Note: the PDK is modified. The flow below ran on ASAP7 with modified .lib files, in which the cells' delays, pin capacitances and power were randomly rescaled. The results are therefore not those of the original ASAP7. The other PDK files (.lef, .gds, wire RC) are unchanged.

[config.mk]
export PLATFORM = asap7
export DESIGN_NAME = fifo_byte_reader
export DESIGN_NICKNAME = d
export VERILOG_FILES = /design/src/rtl/fifo_byte_reader.sv
export SDC_FILE = /design/constraint.sdc
export NUM_CORES = 1
export LEC_CHECK = 0
export ABC_AREA = 1
export BC_NLDM_LIB_FILES = /design/modified/asap7sc7p5t_AO_RVT_FF_nldm_211120.lib /design/modified/asap7sc7p5t_INVBUF_RVT_FF_nldm_220122.lib /design/modified/asap7sc7p5t_OA_RVT_FF_nldm_211120.lib /design/modified/asap7sc7p5t_SIMPLE_RVT_FF_nldm_211120.lib /design/modified/asap7sc7p5t_SEQ_RVT_FF_nldm_220123.lib
export BUFFER_PORTS_ARGS = -buffer_cell BUFx2_ASAP7_75t_R
export CELL_PAD_IN_SITES_DETAIL_PLACEMENT = 0
export CELL_PAD_IN_SITES_GLOBAL_PLACEMENT = 1
export CORE_ASPECT_RATIO = 1.4
export CORE_UTILIZATION = 46
export CORNER = BC
export CTS_CLUSTER_DIAMETER = 30
export DETAILED_ROUTE_END_ITERATION = 7
export GPL_TIMING_DRIVEN = 0
export PLACE_DENSITY_LB_ADDON = 0.12
export SKIP_CTS_REPAIR_TIMING = 1
export SLEW_MARGIN = 20
export SYNTH_ARGS = -nofsm -noshare
export SYNTH_HDL_FRONTEND = slang
export SYNTH_SLANG_ARGS = --single-unit
[constraint.sdc]
# times in ps, capacitances in fF
create_clock -name i_Clk -period 500 [get_ports i_Clk]
set_input_delay 75 -clock i_Clk [delete_from_list [all_inputs] [get_ports i_Clk]]
set_output_delay 75 -clock i_Clk [all_outputs]
set_load 0.5 [all_outputs]
[src/rtl/fifo_byte_reader.sv]
// Pops 128-bit words from an upstream FIFO and streams them out one byte at a time
// over a valid/ready handshake, counting every fully transmitted word.
module fifo_byte_reader #(
    parameter bit MSB_FIRST = 1'b1
) (
    input  logic         i_Clk,
    input  logic         i_Reset,
    input  logic         i_EN,
    input  logic         i_Buffer_Empty,
    input  logic [127:0] i_Data_Output,
    output logic         o_Data_Leaving,
    output logic [7:0]   o_Byte,
    output logic         o_Byte_Valid,
    input  logic         i_Byte_Ready,
    output logic         o_Busy,
    output logic [15:0]  o_Word_Count
);

    typedef enum logic [1:0] {
        IDLE,
        POP,
        CAPTURE,
        SEND
    } state_e;

    state_e        state_q, state_d;
    logic [127:0]  shift_q, shift_d;
    logic [3:0]    idx_q, idx_d;
    logic [15:0]   count_q, count_d;

    // NOTE: sequential state uses non-blocking assignments only, so every register
    // samples the values that were present before the clock edge.
    always_ff @(posedge i_Clk or posedge i_Reset) begin
        if (i_Reset) begin
            state_q <= IDLE;
            shift_q <= '0;
            idx_q   <= '0;
            count_q <= '0;
        end else begin
            state_q <= state_d;
            shift_q <= shift_d;
            idx_q   <= idx_d;
            count_q <= count_d;
        end
    end

    // NOTE: every signal written here gets a default first, so no path through
    // the case statement can leave one unassigned and infer a latch.
    always_comb begin
        state_d        = state_q;
        shift_d        = shift_q;
        idx_d          = idx_q;
        count_d        = count_q;
        o_Data_Leaving = 1'b0;
        o_Byte_Valid   = 1'b0;

        case (state_q)
            IDLE: begin
                if (i_EN && !i_Buffer_Empty) begin
                    state_d = POP;
                end
            end
            POP: begin
                o_Data_Leaving = 1'b1;
                state_d        = CAPTURE;
            end
            CAPTURE: begin
                // FIFO read data is registered, so it is valid one cycle after the pop.
                shift_d = i_Data_Output;
                idx_d   = '0;
                state_d = SEND;
            end
            SEND: begin
                o_Byte_Valid = 1'b1;
                if (i_Byte_Ready) begin
                    shift_d = MSB_FIRST ? {shift_q[119:0], 8'h00} : {8'h00, shift_q[127:8]};
                    idx_d   = idx_q + 4'd1;
                    if (idx_q == 4'd15) begin
                        count_d = count_q + 16'd1;
                        state_d = IDLE;
                    end
                end
            end
            default: begin
                state_d = IDLE;
            end
        endcase
    end

    // The output end of the shift register is zero outside a word, so o_Byte idles at 0.
    assign o_Byte       = MSB_FIRST ? shift_q[127:120] : shift_q[7:0];
    assign o_Busy       = (state_q != IDLE);
    assign o_Word_Count = count_q;

endmodule

[asap7_excerpts/config.mk]
# From asap7/config.mk (excerpt)
# A value set with ?= is a default, which the design's own settings replace.
export DONT_USE_CELLS          = *x1p*_ASAP7* *xp*_ASAP7*
export DONT_USE_CELLS          += SDF* ICG*
export MIN_ROUTING_LAYER       ?= M2
export MIN_CLK_ROUTING_LAYER   ?= M4
export MAX_ROUTING_LAYER       ?= M7
[asap7_excerpts/tech.lef]
# From asap7/lef/asap7_tech_1x_201209.lef (excerpt)
LAYER M2
  TYPE ROUTING ;
  DIRECTION HORIZONTAL ;
  WIDTH 0.018 ;
  PITCH 0.045 0.036 ;
END M2
LAYER M3
  TYPE ROUTING ;
  DIRECTION VERTICAL ;
  PITCH 0.036 ;
  WIDTH 0.018 ;
END M3
LAYER M4
  TYPE ROUTING ;
  DIRECTION HORIZONTAL ;
  PITCH 0.048 ;
  WIDTH 0.024 ;
END M4
LAYER M5
  TYPE ROUTING ;
  DIRECTION VERTICAL ;
  PITCH 0.048 ;
  WIDTH 0.024 ;
END M5
LAYER M6
  TYPE ROUTING ;
  DIRECTION HORIZONTAL ;
  PITCH 0.064 ;
  WIDTH 0.032 ;
END M6
LAYER M7
  TYPE ROUTING ;
  DIRECTION VERTICAL ;
  PITCH 0.064 ;
  WIDTH 0.032 ;
  TYPE ROUTING ;
  DIRECTION VERTICAL ;
END M7
# From asap7/lef/asap7sc7p5t_28_R_1x_220121a.lef (excerpt)
SITE asap7sc7p5t
  CLASS CORE ;
  SIZE 0.054 BY 0.270 ;
END asap7sc7p5t
[asap7_excerpts/setRC.tcl]
# From asap7/setRC.tcl (excerpt)
# kohm/um and fF/um, for estimates until the routed wires are extracted.
set_layer_rc -layer M2 -resistance 4.62311E-02 -capacitance 1.84542E-01
set_layer_rc -layer M3 -resistance 3.63251E-02 -capacitance 1.53955E-01
set_layer_rc -layer M4 -resistance 2.03083E-02 -capacitance 1.89434E-01
set_layer_rc -layer M5 -resistance 1.93005E-02 -capacitance 1.71593E-01
set_layer_rc -layer M6 -resistance 1.18619E-02 -capacitance 1.76146E-01
set_layer_rc -layer M7 -resistance 1.25311E-02 -capacitance 1.47030E-01
set_wire_rc -signal -resistance 3.23151E-02 -capacitance 1.73323E-01
set_wire_rc -clock -resistance 5.13971E-02 -capacitance 1.44549E-01
[asap7_excerpts/modified/cells.lib]
/* Modified .lib (not the original ASAP7 values) */
/* An excerpt, not the whole library; the values are the modified ones that the flow read. Cells:
   for some kinds of gate, the type with the most instances after synthesis of the first run. It
   also covers part of the worst setup path after layout of the first run. Delay tables are given
   for some arcs of that path, cut to the rows and columns near its slews and loads. Further tables
   are examples, with their first few index points only. Units and nominal conditions, the same in
   each file, are given once. Everything else is left out. */
/* /design/modified/asap7sc7p5t_AO_RVT_FF_nldm_211120.lib (modified) */
library (asap7sc7p5t_AO_RVT_FF_nldm_211120) {
  delay_model : table_lookup;
  capacitive_load_unit (1,ff);
  leakage_power_unit : "1pW";
  time_unit : "1ps";
  voltage_unit : "1V";
  nom_voltage : 0.77;
  lu_table_template (delay_template_7x7_x1) {
    variable_1 : input_net_transition;
    variable_2 : total_output_net_capacitance;
  }
  power_lut_template (power_template_7x7_x1) {
    variable_1 : input_transition_time;
    variable_2 : total_output_net_capacitance;
  }
  cell (AO21x1_ASAP7_75t_R) {
    area : 0.08748;
    leakage_power () {
      value : 74.6337;
    }
    pin (Y) {
      direction : output;
      function : "(A1 * A2) + (B)";
      timing () {
        related_pin : "A1";
        timing_sense : positive_unate;
        timing_type : combinational;
        cell_rise (delay_template_7x7_x1) {
          index_1 ("5, 10, 20");
          index_2 ("0.72, 1.44, 2.88");
          values ( \
            "11.198, 13.2638, 16.9639", \
            "11.9953, 14.0645, 17.7597", \
            "13.3155, 15.4225, 19.157" \
          );
        }
      }
      internal_power () {
        related_pin : "B";
        when : "(!A1 * !A2)";
        rise_power (power_template_7x7_x1) {
          index_1 ("5, 10, 20");
          index_2 ("0.72, 1.44, 2.88");
          values ( \
            "0.120826, 0.12651, 0.13144", \
            "0.115025, 0.119702, 0.124804", \
            "0.111628, 0.115867, 0.121256" \
          );
        }
      }
    }
    pin (A1) {
      direction : input;
      capacitance : 0.477406;
    }
    pin (A2) {
      direction : input;
      capacitance : 0.488313;
    }
    pin (B) {
      direction : input;
      capacitance : 0.488537;
    }
  }
}
/* /design/modified/asap7sc7p5t_INVBUF_RVT_FF_nldm_220122.lib (modified) */
library (asap7sc7p5t_INVBUF_RVT_FF_nldm_211120) {
  lu_table_template (delay_template_7x7_x1) {
    variable_1 : input_net_transition;
    variable_2 : total_output_net_capacitance;
  }
  cell (BUFx2_ASAP7_75t_R) {
    area : 0.0729;
    leakage_power () {
      value : 73.062;
    }
    pin (Y) {
      direction : output;
      function : "A";
      timing () {
        related_pin : "A";
        timing_sense : positive_unate;
        timing_type : combinational;
        cell_fall (delay_template_7x7_x1) {
          index_1 ("10, 20, 40");
          index_2 ("1.44, 2.88, 5.76, 11.52, 23.04");
          values ( \
            "17.5886, 20.1768, 24.6066, 32.7263, 48.4904", \
            "21.2456, 23.8439, 28.2769, 36.3472, 52.1027", \
            "26.8083, 29.5581, 34.1422, 42.3185, 58.0941" \
          );
        }
      }
    }
    pin (A) {
      direction : input;
      capacitance : 0.41547;
    }
  }
  cell (BUFx3_ASAP7_75t_R) {
    area : 0.08748;
    pin (Y) {
      direction : output;
      function : "A";
      timing () {
        related_pin : "A";
        timing_sense : positive_unate;
        timing_type : combinational;
        cell_fall (delay_template_7x7_x1) {
          index_1 ("10, 20, 40");
          index_2 ("5.76, 11.52, 23.04");
          values ( \
            "21.1892, 26.8047, 37.4399", \
            "24.7993, 30.4298, 41.0565", \
            "30.4535, 36.1948, 46.8718" \
          );
        }
      }
    }
    pin (A) {
      direction : input;
      capacitance : 0.499329;
    }
  }
  cell (INVx1_ASAP7_75t_R) {
    area : 0.04374;
    leakage_power () {
      value : 51.5336;
    }
    pin (Y) {
      direction : output;
      function : "!A";
      timing () {
        related_pin : "A";
        timing_sense : negative_unate;
        timing_type : combinational;
        cell_rise (delay_template_7x7_x1) {
          index_1 ("5, 10, 20");
          index_2 ("0.72, 1.44, 2.88");
          values ( \
            "5.97175, 8.24243, 12.6888", \
            "7.67116, 10.176, 14.6023", \
            "10.0762, 13.4033, 18.6462" \
          );
        }
      }
    }
    pin (A) {
      direction : input;
      capacitance : 0.64953;
    }
  }
}
/* /design/modified/asap7sc7p5t_OA_RVT_FF_nldm_211120.lib (modified) */
library (asap7sc7p5t_OA_RVT_FF_nldm_211120) {
  lu_table_template (delay_template_7x7_x1) {
    variable_1 : input_net_transition;
    variable_2 : total_output_net_capacitance;
  }
  cell (OA21x2_ASAP7_75t_R) {
    area : 0.10206;
    leakage_power () {
      value : 140.888;
    }
    pin (Y) {
      direction : output;
      function : "(A1 * B) + (A2 * B)";
      timing () {
        related_pin : "A1";
        timing_sense : positive_unate;
        timing_type : combinational;
        cell_rise (delay_template_7x7_x1) {
          index_1 ("5, 10, 20");
          index_2 ("1.44, 2.88, 5.76");
          values ( \
            "19.4095, 22.55, 27.9292", \
            "21.2232, 24.3643, 29.7394", \
            "24.7004, 27.8092, 33.1733" \
          );
        }
      }
    }
    pin (A1) {
      direction : input;
      capacitance : 0.513236;
    }
    pin (A2) {
      direction : input;
      capacitance : 0.538247;
    }
    pin (B) {
      direction : input;
      capacitance : 0.528146;
    }
  }
}
/* /design/modified/asap7sc7p5t_SIMPLE_RVT_FF_nldm_211120.lib (modified) */
library (asap7sc7p5t_SIMPLE_RVT_FF_nldm_250407) {
  lu_table_template (delay_template_7x7) {
    variable_1 : input_net_transition;
    variable_2 : total_output_net_capacitance;
  }
  power_lut_template (power_template_7x7) {
    variable_1 : input_transition_time;
    variable_2 : total_output_net_capacitance;
  }
  cell (AND2x2_ASAP7_75t_R) {
    area : 0.08748;
    cell_leakage_power : 92.3034;
    leakage_power () {
      value : 92.3034;
    }
    pin (Y) {
      direction : output;
      function : "(A * B)";
      timing () {
        related_pin : "A";
        timing_sense : positive_unate;
        timing_type : combinational;
        cell_rise (delay_template_7x7) {
          index_1 ("5, 10");
          index_2 ("1.44, 2.88, 5.76");
          values ( \
            "14.5132, 16.9983, 21.2851", \
            "15.4819, 17.9646, 22.2458" \
          );
        }
      }
    }
    pin (A) {
      direction : input;
      capacitance : 0.508974;
    }
    pin (B) {
      direction : input;
      capacitance : 0.51931;
    }
  }
  cell (NAND2x1_ASAP7_75t_R) {
    area : 0.08748;
    cell_leakage_power : 97.8506;
    leakage_power () {
      value : 97.8506;
    }
    pin (Y) {
      direction : output;
      function : "(!A) + (!B)";
      timing () {
        related_pin : "A";
        timing_sense : negative_unate;
        timing_type : combinational;
        cell_rise (delay_template_7x7) {
          index_1 ("5, 10, 20");
          index_2 ("0.72, 1.44");
          values ( \
            "8.45288, 10.6353", \
            "10.2394, 12.4349", \
            "13.4008, 16.0131" \
          );
        }
      }
    }
    pin (A) {
      direction : input;
      capacitance : 0.852394;
    }
    pin (B) {
      direction : input;
      capacitance : 0.853634;
    }
  }
  cell (NOR2x1_ASAP7_75t_R) {
    area : 0.08748;
    cell_leakage_power : 50.4602;
    leakage_power () {
      value : 50.4602;
    }
    pin (Y) {
      direction : output;
      function : "(!A * !B)";
      internal_power () {
        related_pin : "B";
        rise_power (power_template_7x7) {
          index_1 ("5, 10, 20");
          index_2 ("0.72, 1.44");
          values ( \
            "0.623571, 0.637982", \
            "0.607549, 0.6195", \
            "0.604718, 0.610782" \
          );
        }
      }
    }
    pin (A) {
      direction : input;
      capacitance : 0.882446;
    }
    pin (B) {
      direction : input;
      capacitance : 0.894394;
    }
  }
  cell (NOR2x2_ASAP7_75t_R) {
    area : 0.1458;
    pin (Y) {
      direction : output;
      function : "(!A * !B)";
      timing () {
        related_pin : "A";
        timing_sense : negative_unate;
        timing_type : combinational;
        cell_fall (delay_template_7x7) {
          index_1 ("40, 80, 160");
          index_2 ("1.44, 2.88, 5.76");
          values ( \
            "19.4263, 23.7, 30.7764", \
            "25.2906, 30.8109, 40.1225", \
            "33.3736, 40.4547, 52.5781" \
          );
        }
      }
    }
    pin (A) {
      direction : input;
      capacitance : 1.70773;
    }
    pin (B) {
      direction : input;
      capacitance : 1.80353;
    }
  }
  cell (OR2x2_ASAP7_75t_R) {
    area : 0.08748;
    cell_leakage_power : 192.238;
    leakage_power () {
      value : 192.238;
    }
    pin (Y) {
      direction : output;
      function : "(A) + (B)";
      timing () {
        related_pin : "A";
        timing_sense : positive_unate;
        timing_type : combinational;
        cell_rise (delay_template_7x7) {
          index_1 ("5, 10, 20");
          index_2 ("1.44, 2.88");
          values ( \
            "14.4265, 16.8054", \
            "16.0028, 18.3755", \
            "18.9738, 21.3464" \
          );
        }
      }
    }
    pin (A) {
      direction : input;
      capacitance : 0.453554;
    }
    pin (B) {
      direction : input;
      capacitance : 0.451913;
    }
  }
  cell (TIEHIx1_ASAP7_75t_R) {
    area : 0.04374;
    cell_leakage_power : 1.28862;
    leakage_power () {
      value : 1.28862;
    }
    pin (H) {
      direction : output;
      function : "1";
    }
  }
  cell (XOR2x1_ASAP7_75t_R) {
    area : 0.17496;
    cell_leakage_power : 166.384;
    leakage_power () {
      value : 166.384;
    }
    pin (Y) {
      direction : output;
      function : "(A * !B) + (!A * B)";
      timing () {
        related_pin : "A";
        timing_sense : non_unate;
        timing_type : combinational;
        cell_rise (delay_template_7x7) {
          index_1 ("5, 10, 20");
          index_2 ("0.72, 1.44, 2.88");
          values ( \
            "10.4786, 13.0218, 17.9432", \
            "11.9381, 14.4929, 19.4521", \
            "14.1944, 17.1472, 22.4446" \
          );
        }
      }
    }
    pin (A) {
      direction : input;
      capacitance : 1.63243;
    }
    pin (B) {
      direction : input;
      capacitance : 1.62904;
    }
  }
}
/* /design/modified/asap7sc7p5t_SEQ_RVT_FF_nldm_220123.lib (modified) */
library (asap7sc7p5t_SEQ_RVT_FF_nldm_220123) {
  lu_table_template (delay_template_7x7) {
    variable_1 : input_net_transition;
    variable_2 : total_output_net_capacitance;
  }
  power_lut_template (passive_power_template_7x1) {
    variable_1 : input_transition_time;
  }
  cell (DFFASRHQNx1_ASAP7_75t_R) {
    area : 0.37908;
    leakage_power () {
      value : 253.592;
    }
    pin (QN) {
      direction : output;
      function : "IQN";
      timing () {
        related_pin : "CLK";
        timing_sense : non_unate;
        timing_type : rising_edge;
        cell_rise (delay_template_7x7) {
          index_1 ("10, 20");
          index_2 ("2.88, 5.76");
          values ( \
            "70.3151, 84.5388", \
            "74.2954, 88.5235" \
          );
        }
      }
    }
    pin (CLK) {
      direction : input;
      capacitance : 0.52831;
      internal_power () {
        when : "(!D * !RESETN * !SETN * !QN)";
        rise_power (passive_power_template_7x1) {
          index_1 ("5, 10, 20");
          values ( \
            "0.317775, 0.313177, 0.308723" \
          );
        }
      }
    }
    pin (D) {
      direction : input;
      capacitance : 0.6546;
    }
    pin (RESETN) {
      direction : input;
      capacitance : 0.843054;
    }
    pin (SETN) {
      direction : input;
      capacitance : 1.22268;
    }
    ff (IQN,IQNN) {
      clear : "!SETN";
      clocked_on : "CLK";
      next_state : "!D";
      preset : "!RESETN";
    }
  }
}
Results with the modified .lib:
Yosys cells after proc, flatten, opt, wreduce, memory -nomap -nowiden
Index checks and enable logic that the tools add are counted.
Operators by class
  reductions and logical operators: 8
  equal/unequal tests: 7
  muxes and demuxes: 10
  add/sub/neg operators: 2
Operators by type and width (count)
  128-bit case mux with 2 select lines: 1
  128-bit 2-to-1 mux: 1
  16-bit by 1-bit adder with 16-bit output, second input constant: 1
  2-bit case mux with 4 select lines: 1
  4-bit case mux with 2 select lines: 1
  2-bit 2-to-1 mux: 3
  2-bit inequality test, second input constant: 3
  3-bit AND reduction: 2
  4-bit by 1-bit adder with 4-bit output, second input constant: 1
  2-bit == test, second input constant: 2
  4-bit == test, second input constant: 1
  4-bit 2-to-1 mux: 1
  2-bit nonzero test: 2
  2-bit by 1-bit == test with 1-bit output, second input constant: 1
  2-bit zero test: 1
  1-bit 2-to-1 mux: 2
  2-bit AND reduction: 1
  1-bit logical AND: 1
  1-bit zero test: 1
Word-level totals
  output and inout bits: 27
  word-level logic and storage cells: 31
  register bits: 150

Longest topological paths before layout
Gate-level depths: netlist of the first run.
  word-level depth: 4
  gate-level depth with buffers: 9

Worst setup path before layout of the first run
OpenSTA, ideal clock, no wires.
  kind: register -> output
  start: register state_q[1]
  end: output port o_Byte_Valid
  stages on the path, launching flop included: 5
  slack: 264.8 ps
  data arrival time: 160.2 ps
  data required time: 425.0 ps
  path through: DFFASRHQNx1 > NOR2x2 > BUFx3 > BUFx3 > BUFx2
On the way
  longest elaborated chain between the ends: 2
RTL lines
  start, declared: line 26  | state_e state_q, state_d;
  start signal, assigned: line 40  | state_q <= state_d;
  2-bit == test: line 57  | case (state_q)
  1-bit 2-to-1 mux: line 57
  end, declared: line 13  | output logic o_Byte_Valid,
No other way between the ends.

Worst setup path after layout of the first run
Ends and elaborated chain as after synthesis.

The excerpt's cells in the synthesized netlist of the first run
Cells by type
  DFFASRHQNx1: count 150, total area 56.862 um2
  NOR2x1: count 132, total area 11.547 um2
  AO21x1: count 127, total area 11.110 um2
  AND2x2: count 119, total area 10.410 um2
  BUFx2: count 67, total area 4.884 um2
  INVx1: count 51, total area 2.231 um2
  NAND2x1: count 23, total area 2.012 um2
  NOR2x2: count 7, total area 1.021 um2
  BUFx3: count 6, total area 0.525 um2
  XOR2x1: count 3, total area 0.525 um2
  OA21x2: count 3, total area 0.306 um2
  OR2x2: count 1, total area 0.087 um2
  TIEHIx1: count 1, total area 0.044 um2
  other types (16): count 167, total area 20.470 um2
  all cells: count 857, total area 122.035 um2

Worst setup path after layout of the first run, arc by arc
Loads are pin plus wire capacitance. Wire resistance can move a delay away from a plain table lookup.
Launch
  kind: register -> output
  clock arrival at the launching flip-flop: 67.8 ps
Arcs
  DFFASRHQNx1: pins CLK -> QN, edges rise -> rise, input wire delay 0.0 ps, input transition 14.3 ps, fanout 4, load 3.99 fF, cell delay 77.4 ps
  NOR2x2: pins A -> Y, edges rise -> fall, input wire delay 0.3 ps, input transition 51.0 ps, fanout 2, load 1.45 fF, cell delay 21.0 ps
  BUFx3: pins A -> Y, edges fall -> fall, input wire delay 0.1 ps, input transition 22.6 ps, fanout 10, load 9.58 fF, cell delay 28.6 ps
  BUFx3: pins A -> Y, edges fall -> fall, input wire delay 0.7 ps, input transition 24.2 ps, fanout 10, load 8.88 fF, cell delay 28.2 ps
  BUFx2: pins A -> Y, edges fall -> fall, input wire delay 1.3 ps, input transition 23.3 ps, fanout 10, load 6.06 fF, cell delay 29.1 ps
  BUFx2: pins A -> Y, edges fall -> fall, input wire delay 1.4 ps, input transition 23.0 ps, fanout 1, load 0.65 fF, cell delay 20.6 ps
End of the path
  data arrival time: 276.5 ps
  data required time: 425.0 ps
  slack: 148.5 ps

Results with the modified .lib:
==> flow_summary.toml, run 1 <==
[status]
status = "finished clean"

[logic_synthesis]
synth-main-ff-cell = "DFFASRHQNx1"
synth_top_area_cell = "DFFASRHQNx1"
yosys.area.top_type_share_pct = 46.6
yosysSeqAreaShare_pct = 46.6
avgSynthCellArea_um2 = 0.142
yosysWarnings = 1
syn-cell-area_um2 = 122
synthCells = 857
yosys-top-cells-area = "DFFASRHQNx1 (47%), AOI21x1 (12%), NOR2x1 (9.5%)"
async_flop_share_pct = 100
synth_cell_types = 29
yosys_register_bits = 150

[drt]
drc_errors = 0
wirelength_um = 2560
routedLengthm2_um = 973
wl_per_cell_um = 1.91
wl_m3_um = 1290
dr.pass1.iters = 3
ant_nets = 0
vias = 8380
wl_m4_um = 199
drt_iter0_drc = 151
vias_per_cell = 6.24

[sta]
period_minus_slack_ps = 351
rsz0062_at_grt = "no"
hold_viol = 0
slew_viol_final = 0
timing.hold.ws_ps = 11.9
slew_headroom_pct = 67.9
fmax_mhz = 2850
post-route-period-util_pct = 70.3
finClkSkew_ps = 4.90
setup_viol = 0
worstMarginPinSlew_ps = 103

[job]
max_cap_violations = 0

[setup_path]
startpoint_type = "flip-flop"
crit_chain = "NOR2x2 -> BUFx3 -> BUFx3 -> BUFx2 -> BUFx2"
end_kind = "primary output"
crit_type = "flip-flop to primary output"
crit_path_end = "o_Byte_Valid"
critPathSlowestCell = "DFFASRHQNx1"
rr_endpoint = "shift_q[14]"
crit_path_start = "state_q[1]"
crit_fanout = 10
r2r_start = "state_q[0]"
reg2reg_depth = 7
crit_required_ps = 425
rrSetupSlack_ps = 258
slowest_delay_ps = 77
crit_arrival_ps = 276

[cells_and_area]
syn_to_final_growth_pct = 23.8
n_antenna_cell = 0
fillers = 1560
seq_area_um2 = 56.9
multi_input_area_um2 = 57.2
drive_above_1_share_pct = 34.1
stdcell_count = 1342
final_nets = 1320

[min_path]
hold_path_class = "input port to asynchronous set/reset pin"

[clock_network]
clkTransAtPathRegs_ps = 14
clockBufferDepth = 2
cts_sinks = 150
cts_made_buffers = 17
cts_tree = "built"
h-tree-depth = 4
clk_latency_ps = 68
cts_root_buffer = "BUFx4"

[placement]
hpwlAfterDp_um = 1950
dp.cells = 1310
portBuffers = 159
gp_congestion = 0.574

[floorplanning]
die_area_um2 = 335
start_util_pct = 46.4
fp-row-count = 71
num_io_pins = 160
core_area_um2 = 263
die_h_um = 21.3
fp.dieW_um = 15.8

[grt]
grt_usage_pct = 9.61
grt_pass1_wl_um = 4100
gr-total-overflow = 0
grt_start_max_net_pins = 42
grt_pass1_vias = 8127

[power_and_ir_drop]
p_leak_nw = 81.9
power_density_nw_per_um2 = 16800
peakVddDrop_v = 0.00477
## metal layers
metal	part of all wire, %	GRT usage, %	up-vias
M3	50	19.6	392
M5	3.7	2.96	0
M6	0	0	0
M1	-	-	3274
M7	0	0	-
M2	38	21.3	4620
M4	7.8	3.24	94
## flip-flops by register name, indices dropped and copies added (netlist names)
| signal | count |
|---|---|
| state_q | 2 |
| idx_q | 4 |
| shift_q | 128 |
| o_Word_Count | 16 |
## critical path: cells and delay by family, from the launching register on
family                 cells  cell delay (ps)
buffers and inverters      4              107
flip-flops                 1               77
AND/OR/NAND/NOR            1               21
## synthesized netlist by cell type, drive strengths merged (2+ instances only)
| master | n |
|---|---|
| AND2 | 121 |
| AND3 | 5 |
| AO21 | 127 |
| AO32 | 9 |
| AOI21 | 124 |
| AOI211 | 8 |
| BUF | 74 |
| DFFASRHQN | 150 |
| INV | 53 |
| NAND2 | 25 |
| NAND3 | 7 |
| NOR2 | 139 |
| OA21 | 3 |
| OAI21 | 2 |
| XOR2 | 5 |
## how the worst min path moves through the flow
stage / from / endpoint / slack [ps] / depth (start not counted)
2_1_floorplan: o_Word_Count[6] / o_Word_Count[6] / 55 / 1
3_3_place_gp: o_Word_Count[6] / o_Word_Count[6] / 57 / 1
3_5_place_dp: shift_q[48] / shift_q[56] / 57 / 2
4_1_cts: i_Reset / shift_q[15] / 13 / 2
5_1_grt: i_Reset / shift_q[21] / 10 / 2
6_report: i_Reset / shift_q[21] / 12 / 2
## cells by family (layout without fill, tap and decap cells)
family	Yosys count	after routing	synth area share, %
AO/OA/AOI/OAI	275	275	23.7
XOR/XNOR	5	5	0.693
buffers and inverters	127	321	6.46
flip-flops	150	150	46.6
other	1	150	0.0358
AND/OR/NAND/NOR	299	299	22.5
## final cells by class
type	instances	area share [%]
clock buffers	22	3.27
tie cells	150	4.34
clock inverters	10	0.560
flip-flops and latches	150	37.6
well taps	142	2.74
repair buffers	162	8.31
multi-input cells	579	37.9
inverters	53	1.58
plain buffers	74	3.66
## through the flow
step / util (%) / setup TNS (ps) / setup WS [ps] / total power, mW / instance area (um^2)
floorplan: - / 0 / 99.2 / 1.72 / 129
global placement: 54.9 / -427 / -7.94 / 1.91 / 144
detailed placement: 55.3 / 0 / 222 / 1.91 / 145
CTS: 57.5 / 0 / 147 / 2.56 / 151
global route: 57.5 / 0 / 134 / 2.63 / 151
finish: 57.5 / 0 / 149 / 2.54 / 151
## placed cells by master, fill, tap and decap left out, types with 7 or more instances in the layout
cell / netlist / routed
BUFx2: 67 / 226
DFFASRHQNx1: 150 / 150
TIEHIx1: 1 / 150
NOR2x1: 132 / 132
AO21x1: 127 / 127
AOI21x1: 124 / 124
AND2x2: 119 / 119
INVx1: 51 / 50
NAND2x1: 23 / 23
BUFx10: 0 / 16
AO32x1: 9 / 9
AOI211x1: 8 / 8
NOR2x2: 7 / 7
## power by group
group	switching [mW]	internal, mW	leakage, nW
registers	0.0959	0.704	24.3
logic	0.504	0.584	52.5
clock network	0.185	0.466	5.02
total	0.785	1.75	81.9
(Power assumes the default switching activity.)
==> run 2, diff against run 1 <==
--- a/config.mk
+++ b/config.mk
@@ -5,7 +5,7 @@
 export SDC_FILE = /design/constraint.sdc
 export NUM_CORES = 1
 export LEC_CHECK = 0
-export ABC_AREA = 1
+export ABC_AREA = 0
 export BC_NLDM_LIB_FILES = /design/modified/asap7sc7p5t_AO_RVT_FF_nldm_211120.lib /design/modified/asap7sc7p5t_INVBUF_RVT_FF_nldm_220122.lib /design/modified/asap7sc7p5t_OA_RVT_FF_nldm_211120.lib /design/modified/asap7sc7p5t_SIMPLE_RVT_FF_nldm_211120.lib /design/modified/asap7sc7p5t_SEQ_RVT_FF_nldm_220123.lib
 export BUFFER_PORTS_ARGS = -buffer_cell BUFx2_ASAP7_75t_R
 export CELL_PAD_IN_SITES_DETAIL_PLACEMENT = 0
==> constraint.sdc (replaced) <==
# times in ps, capacitances in fF
create_clock -name i_Clk -period 365 [get_ports i_Clk]
set_input_delay 54.75 -clock i_Clk [delete_from_list [all_inputs] [get_ports i_Clk]]
set_output_delay 54.75 -clock i_Clk [all_outputs]
set_load 0.5 [all_outputs]
Results with the modified .lib:
==> run 2 against run 1 <==
Cell count shrank 12%. Critical path type unchanged. Global-route usage shrank 0.079 points. Synthesized area shrank 9.2%. Core utilization grew 1.7 points. Worst hold slack lost 1.1 ps. Sequential share of layout area grew 3.0 points. Power grew 15%. Clock-buffer cell count grew 5. Synthesized cell count shrank 18%. Cell area shrank 7.4%. Wire length shrank 8.9%. Highest routed layer unchanged. Largest power group is now registers. Setup slack lost 55 ps.
==> flow_summary.toml, run 2 <==
[status]
status = "finished clean"

[power_and_ir_drop]
switching_share_pct = 25.5
p_clk_share_pct = 33.2
power_density_nw_per_um2 = 20900
power_switching_mw = 0.747
seqPwrFrac_pct = 37.9
p_leak_nw = 82.1
comb_power_share_pct = 28.9
power.total_mw = 2.92
p_int_mw = 2.18
peakVddDrop_v = 0.00690

[grt]
grt_pass1_vias = 7536
grt_pass1_wl_um = 3710
use_m2_pct = 20.8
grt_usage_pct = 9.53
grt.m4_usage_pct = 2.71
grt_start_max_net_pins = 65
gr-total-overflow = 0
use_m3_pct = 19.9
top_usage_layer = "M2"

[cells_and_area]
n_antenna_cell = 0
fillers = 1389
drive_above_1_share_pct = 39.5
final_nets = 1162
largest_reg_flops = 128
mostFrequentLayoutCells = "BUFx2 (236), DFFASRHQNx1 (150), TIEHIx1 (150)"
final_common_cell = "BUFx2"
top_register = "shift_q"
syn_to_final_growth_pct = 26.2

[floorplanning]
fp.dieW_um = 15.1
core_area_um2 = 236
die_h_um = 20.4
num_io_pins = 160
fp-row-count = 67
die_area_um2 = 308
start_util_pct = 46.9

[clock_network]
clkTransAtPathRegs_ps = 14
cts_made_buffers = 17
clockBufferDepth = 2
cts_tree = "built"
cts_sinks = 150
clk_latency_ps = 67
cts_root_buffer = "BUFx4"
h-tree-depth = 4

[drt]
wl_per_cell_um = 1.99
vias = 7822
routedLengthm2_um = 832
drc_errors = 0
wl_m4_um = 187
wl_m3_um = 1210
dr.pass1.iters = 4
wirelength_um = 2340
drt_iter0_drc = 241
vias_per_cell = 6.65
ant_nets = 0

[logic_synthesis]
synth_common_cells = "DFFASRHQNx1 (150), NAND2x1 (122), AOI21x1 (121)"
synth_cell_types = 22
synth-main-ff-cell = "DFFASRHQNx1"
async_flop_share_pct = 100
synthCells = 699
avgSynthCellArea_um2 = 0.159
syn-cell-area_um2 = 111
yosys-top-cells-area = "DFFASRHQNx1 (51%), AOI21x1 (13%), OA211x2 (13%)"
yosysSeqAreaShare_pct = 51.3
yosys_register_bits = 150
yosysWarnings = 1
synth.most_common_cell = "DFFASRHQNx1"
synth_top_area_cell = "DFFASRHQNx1"
yosys.area.top_type_share_pct = 51.3

[setup_path]
crit_required_ps = 310
startpoint_type = "flip-flop"
end_kind = "primary output"
crit_fanout = 9
crit_arrival_ps = 217
crit_type = "flip-flop to primary output"

[placement]
hpwlAfterDp_um = 1780
gp_congestion = 0.556
portBuffers = 158

[sta]
period_minus_slack_ps = 272
finClkSkew_ps = 4.06
rsz0062_at_grt = "no"
post-route-period-util_pct = 74.5
tns_ps = 0
fmax_mhz = 3680
timing.hold.ws_ps = 10.8
hold_viol = 0
slew_headroom_pct = 63.9
setup_viol = 0
slew_viol_final = 0
worstMarginPinSlew_ps = 115

[job]
max_cap_violations = 0

[min_path]
hold_path_class = "input port to flip-flop"
[run 2: final cells by class]
class / count / area (um^2) / area share (%)
Buffer: 79 / 5.92 / 4.23
Clock buffer: 27 / 5.85 / 4.18
Clock inverter: 5 / 0.408 / 0.292
Inverter: 42 / 1.90 / 1.36
Multi-Input combinational cell: 427 / 46.1 / 33.0
Sequential cell: 150 / 56.9 / 40.7
Tap cell: 134 / 3.91 / 2.79
Tie cell: 150 / 6.56 / 4.69
Timing Repair Buffer: 162 / 12.3 / 8.80
[run 2: power by group through the flow]
stage | combinational [mW] | sequential, mW | clock (mW)
detailed placement | 0.847 | 1.13 | 0
global placement | 0.834 | 1.13 | 0
finish | 0.844 | 1.11 | 0.971
CTS | 0.848 | 1.11 | 0.977
global route | 0.887 | 1.13 | 0.997
floorplan | 0.692 | 1.09 | 0
[run 2: routing by layer]
metal | vias to the layer above | part of all wire (%)
M1 | 2932 | -
M2 | 4363 | 36
M3 | 428 | 52
M4 | 99 | 8.0
M5 | 0 | 4.6
M6 | 0 | 0
M7 | - | 0
[run 2: worst max-delay path: stages (launching register included)]
cell and delay, ps:
DFFASRHQNx1 59, BUFx6f 21, OR2x2 17, BUFx6f 17, INVx1 15, BUFx2 20
[run 2: cells by family after synthesis]
family                    Yosys count  share of synthesized area, %
AOI/OAI and AO/OA                 262                          27.4
and+or+nand+nor                   151                          12.2
DFF                               150                          51.3
buffers and inverters             121                          7.00
xor gates and xnor gates           14                          2.08
other                               1                        0.0395
[run 2: worst paths after layout]
kind	startpoint	cells past startpoint	slack (ps)	to
min reg2reg	shift_q[84]	1	50	shift_q[84]
max	state_q[1]	5	93	o_Byte_Valid
min in group asynchronous	i_Reset	4	19	shift_q[119]
min	i_Data_Output[0]	3	11	shift_q[0]
max reg2reg	state_q[1]	7	103	o_Word_Count[6]
max in group asynchronous	i_Reset	5	259	shift_q[56]
[run 2: metrics by stage]
step / area, um^2 / utilization, % / std cells / setup slack, ps
after floorplan: 117 / - / 848 / 128
final: 140 / 59.2 / 1176 / 93.2
after CTS: 140 / 59.1 / 1174 / 91.0
after detailed placement: 133 / 56.5 / 1142 / 107
after global routing: 140 / 59.2 / 1176 / 82.6
after global placement: 133 / 56.2 / 1140 / 85.0
==> run 3, diff against run 2 <==
--- a/config.mk
+++ b/config.mk
@@ -5,13 +5,13 @@
 export SDC_FILE = /design/constraint.sdc
 export NUM_CORES = 1
 export LEC_CHECK = 0
-export ABC_AREA = 0
+export ABC_AREA = 1
 export BC_NLDM_LIB_FILES = /design/modified/asap7sc7p5t_AO_RVT_FF_nldm_211120.lib /design/modified/asap7sc7p5t_INVBUF_RVT_FF_nldm_220122.lib /design/modified/asap7sc7p5t_OA_RVT_FF_nldm_211120.lib /design/modified/asap7sc7p5t_SIMPLE_RVT_FF_nldm_211120.lib /design/modified/asap7sc7p5t_SEQ_RVT_FF_nldm_220123.lib
 export BUFFER_PORTS_ARGS = -buffer_cell BUFx2_ASAP7_75t_R
 export CELL_PAD_IN_SITES_DETAIL_PLACEMENT = 0
 export CELL_PAD_IN_SITES_GLOBAL_PLACEMENT = 1
 export CORE_ASPECT_RATIO = 1.4
-export CORE_UTILIZATION = 46
+export CORE_UTILIZATION = 41
 export CORNER = BC
 export CTS_CLUSTER_DIAMETER = 30
 export DETAILED_ROUTE_END_ITERATION = 7
==> constraint.sdc (replaced) <==
# times in ps, capacitances in fF
create_clock -name i_Clk -period 220 [get_ports i_Clk]
set_input_delay 33 -clock i_Clk [delete_from_list [all_inputs] [get_ports i_Clk]]
set_output_delay 33 -clock i_Clk [all_outputs]
set_load 0.5 [all_outputs]
Results with the modified .lib:
==> run 3 against run 2 <==
Cell area up 27%. Non-clock buffer count up 288. Core utilization up 1.1 points. Register-to-register slack worse by 130 ps. Combinational power rose to 3.6 times the previous value. Power up 120%. Wire length up 24%. Via count up 23%. The run now ends with negative setup slack unresolved. Sequential power up 64%. Die area up 21%. Sequential share of layout area down 8.6 points. First-iteration DRC count down 37%.
==> flow_summary.toml, run 3 (synthesized netlist as in run 1, its figures left out) <==
[setup_path]
critPathSlowestCell = "DFFASRHQNx1"
rr_endpoint = "shift_q[13]"
crit_path_start = "state_q[1]"
rrSetupSlack_ps = -23
slowest_delay_ps = 58
reg2reg_depth = 9
startpoint_type = "flip-flop"
r2r_start = "state_q[0]"
crit_fanout = 6
crit_arrival_ps = 224
crit_path_end = "o_Byte_Valid"
crit_chain = "BUFx3 -> NOR2x2 -> BUFx6f -> BUFx12f -> BUFx12f -> BUFx6f"
crit_type = "flip-flop to primary output"
crit_required_ps = 187
end_kind = "primary output"

[drt]
ant_nets = 0
dr.pass1.iters = 4
wirelength_um = 2900
vias_per_cell = 5.85
drc_errors = 0
wl_per_cell_um = 1.76
vias = 9610
drt_iter0_drc = 153

[sta]
fmax_mhz = 3890
slew_viol_final = 0
setup_ws_ps = -37.0
finClkSkew_ps = 4.80
hold_viol = 0
period_minus_slack_ps = 257
slew_headroom_pct = 70.0
worstMarginPinSlew_ps = 95.9
rsz0062_at_grt = "yes"
timing.hold.ws_ps = 3.85
post-route-period-util_pct = 117
setup_viol = 139

[placement]
hpwlAfterDp_um = 2040
portBuffers = 159
gp_congestion = 0.547
dp.cells = 1317

[grt]
grt_pass1_wl_um = 4240
grt_start_max_net_pins = 56
grt_usage_pct = 9.02
grt_pass1_vias = 8161
gr-total-overflow = 0

[clock_network]
cts_root_buffer = "BUFx4"
clockBufferDepth = 2
cts_tree = "built"
cts_sinks = 150
clk_latency_ps = 69
h-tree-depth = 4
cts_made_buffers = 17
clkTransAtPathRegs_ps = 15

[power_and_ir_drop]
p_clk_share_pct = 25.6
comb_power_share_pct = 46.6
p_leak_nw = 100
seqPwrFrac_pct = 27.8
peakVddDrop_v = 0.0132
power_density_nw_per_um2 = 36900
power_switching_mw = 1.84
power.total_mw = 6.54
switching_share_pct = 28.2
p_int_mw = 4.70

[cells_and_area]
fillers = 1761
n_antenna_cell = 0
syn_to_final_growth_pct = 45.2
stdcell_count = 1642
utilization_pct = 60.2
final_nets = 1613
drive_above_1_share_pct = 47.7
final_common_cell = "BUFx2"
largest_reg_flops = 128
mostFrequentLayoutCells = "BUFx2 (444), DFFASRHQNx1 (150), TIEHIx1 (150)"
top_register = "shift_q"

[floorplanning]
die_h_um = 22.4
die_area_um2 = 372
start_util_pct = 41.5
core_area_um2 = 294
fp.dieW_um = 16.6
num_io_pins = 160
fp-row-count = 75

[status]
status = "finished with violations"
violations = "negative setup slack"

[min_path]
hold_path_class = "input port to flip-flop"

[job]
max_cap_violations = 0
run 3: cell count changes in the layout (fill, tap and decap cells not counted), sizes merged, moves of 7 or more:
cell and change:
BUF +287, NOR2 +136, NAND2 -97, NAND3 +7
AO21 +121, XNOR2 -14, INV +11, AND2 +117
OA211 -120, OR4 -9, AOI211 +8
run 3: worst max-delay path, delay by kind of cell (launching register included):
kind / cells / cell delay [ps]
flops: 1 / 58
buf+inv: 5 / 84
simple gates: 1 / 12
run 3: area by class of cell:
class	instances	area, um^2	area share [%]
Multi-Input combinational cell	579	57.6	32.5
Sequential cell	150	56.9	32.1
Timing Repair Buffer	455	34.6	19.5
Buffer	74	8.30	4.68
Tie cell	150	6.56	3.70
Clock buffer	26	6.05	3.41
Tap cell	150	4.37	2.47
Inverter	53	2.51	1.42
Clock inverter	5	0.394	0.222
run 3: layer usage:
layer | wire, um | vias to the layer above | track usage (%)
M7 | 0 | - | 0
M6 | 0 | 0 | 0
M5 | 87 | 0 | 2.81
M4 | 179 | 93 | 2.89
M3 | 1540 | 405 | 18.9
M2 | 1090 | 5252 | 19.5
M1 | - | 3860 | -
run 3: power groups by stage:
stage / Clock, mW / Combinational (mW) / Sequential [mW]
after CTS: 1.69 / 2.50 / 1.82
after global placement: 0 / 2.47 / 1.86
after floorplan: 0 / 2.09 / 1.81
final: 1.67 / 3.05 / 1.82
after global routing: 1.72 / 3.19 / 1.84
after detailed placement: 0 / 2.50 / 1.84
run 3: how the worst min path moves through the flow:
stage	startpoint	endpoint	slack, ps	cells after the start
detailed placement	i_Reset	shift_q[21]	49	2
global placement	i_Data_Output[13]	shift_q[13]	56	4
floorplan	i_Byte_Ready	idx_q[0]	37	2
CTS	i_Reset	shift_q[12]	-26	2
finish	i_Data_Output[2]	shift_q[2]	4	4
global route	i_Data_Output[7]	shift_q[7]	-0.2	4
run 3: stage by stage:
| step | TNS, ps | worst slack (ps) | instance area [um^2] |
|---|---|---|---|
| 2_1_floorplan | 0 | 1.13 | 129 |
| 3_3_place_gp | -6430 | -42.0 | 145 |
| 3_5_place_dp | -1542 | -19.1 | 145 |
| 4_1_cts | -2233 | -96.0 | 152 |
| 5_1_grt | -2046 | -46.9 | 177 |
| 6_report | -1135 | -37.0 | 177 |
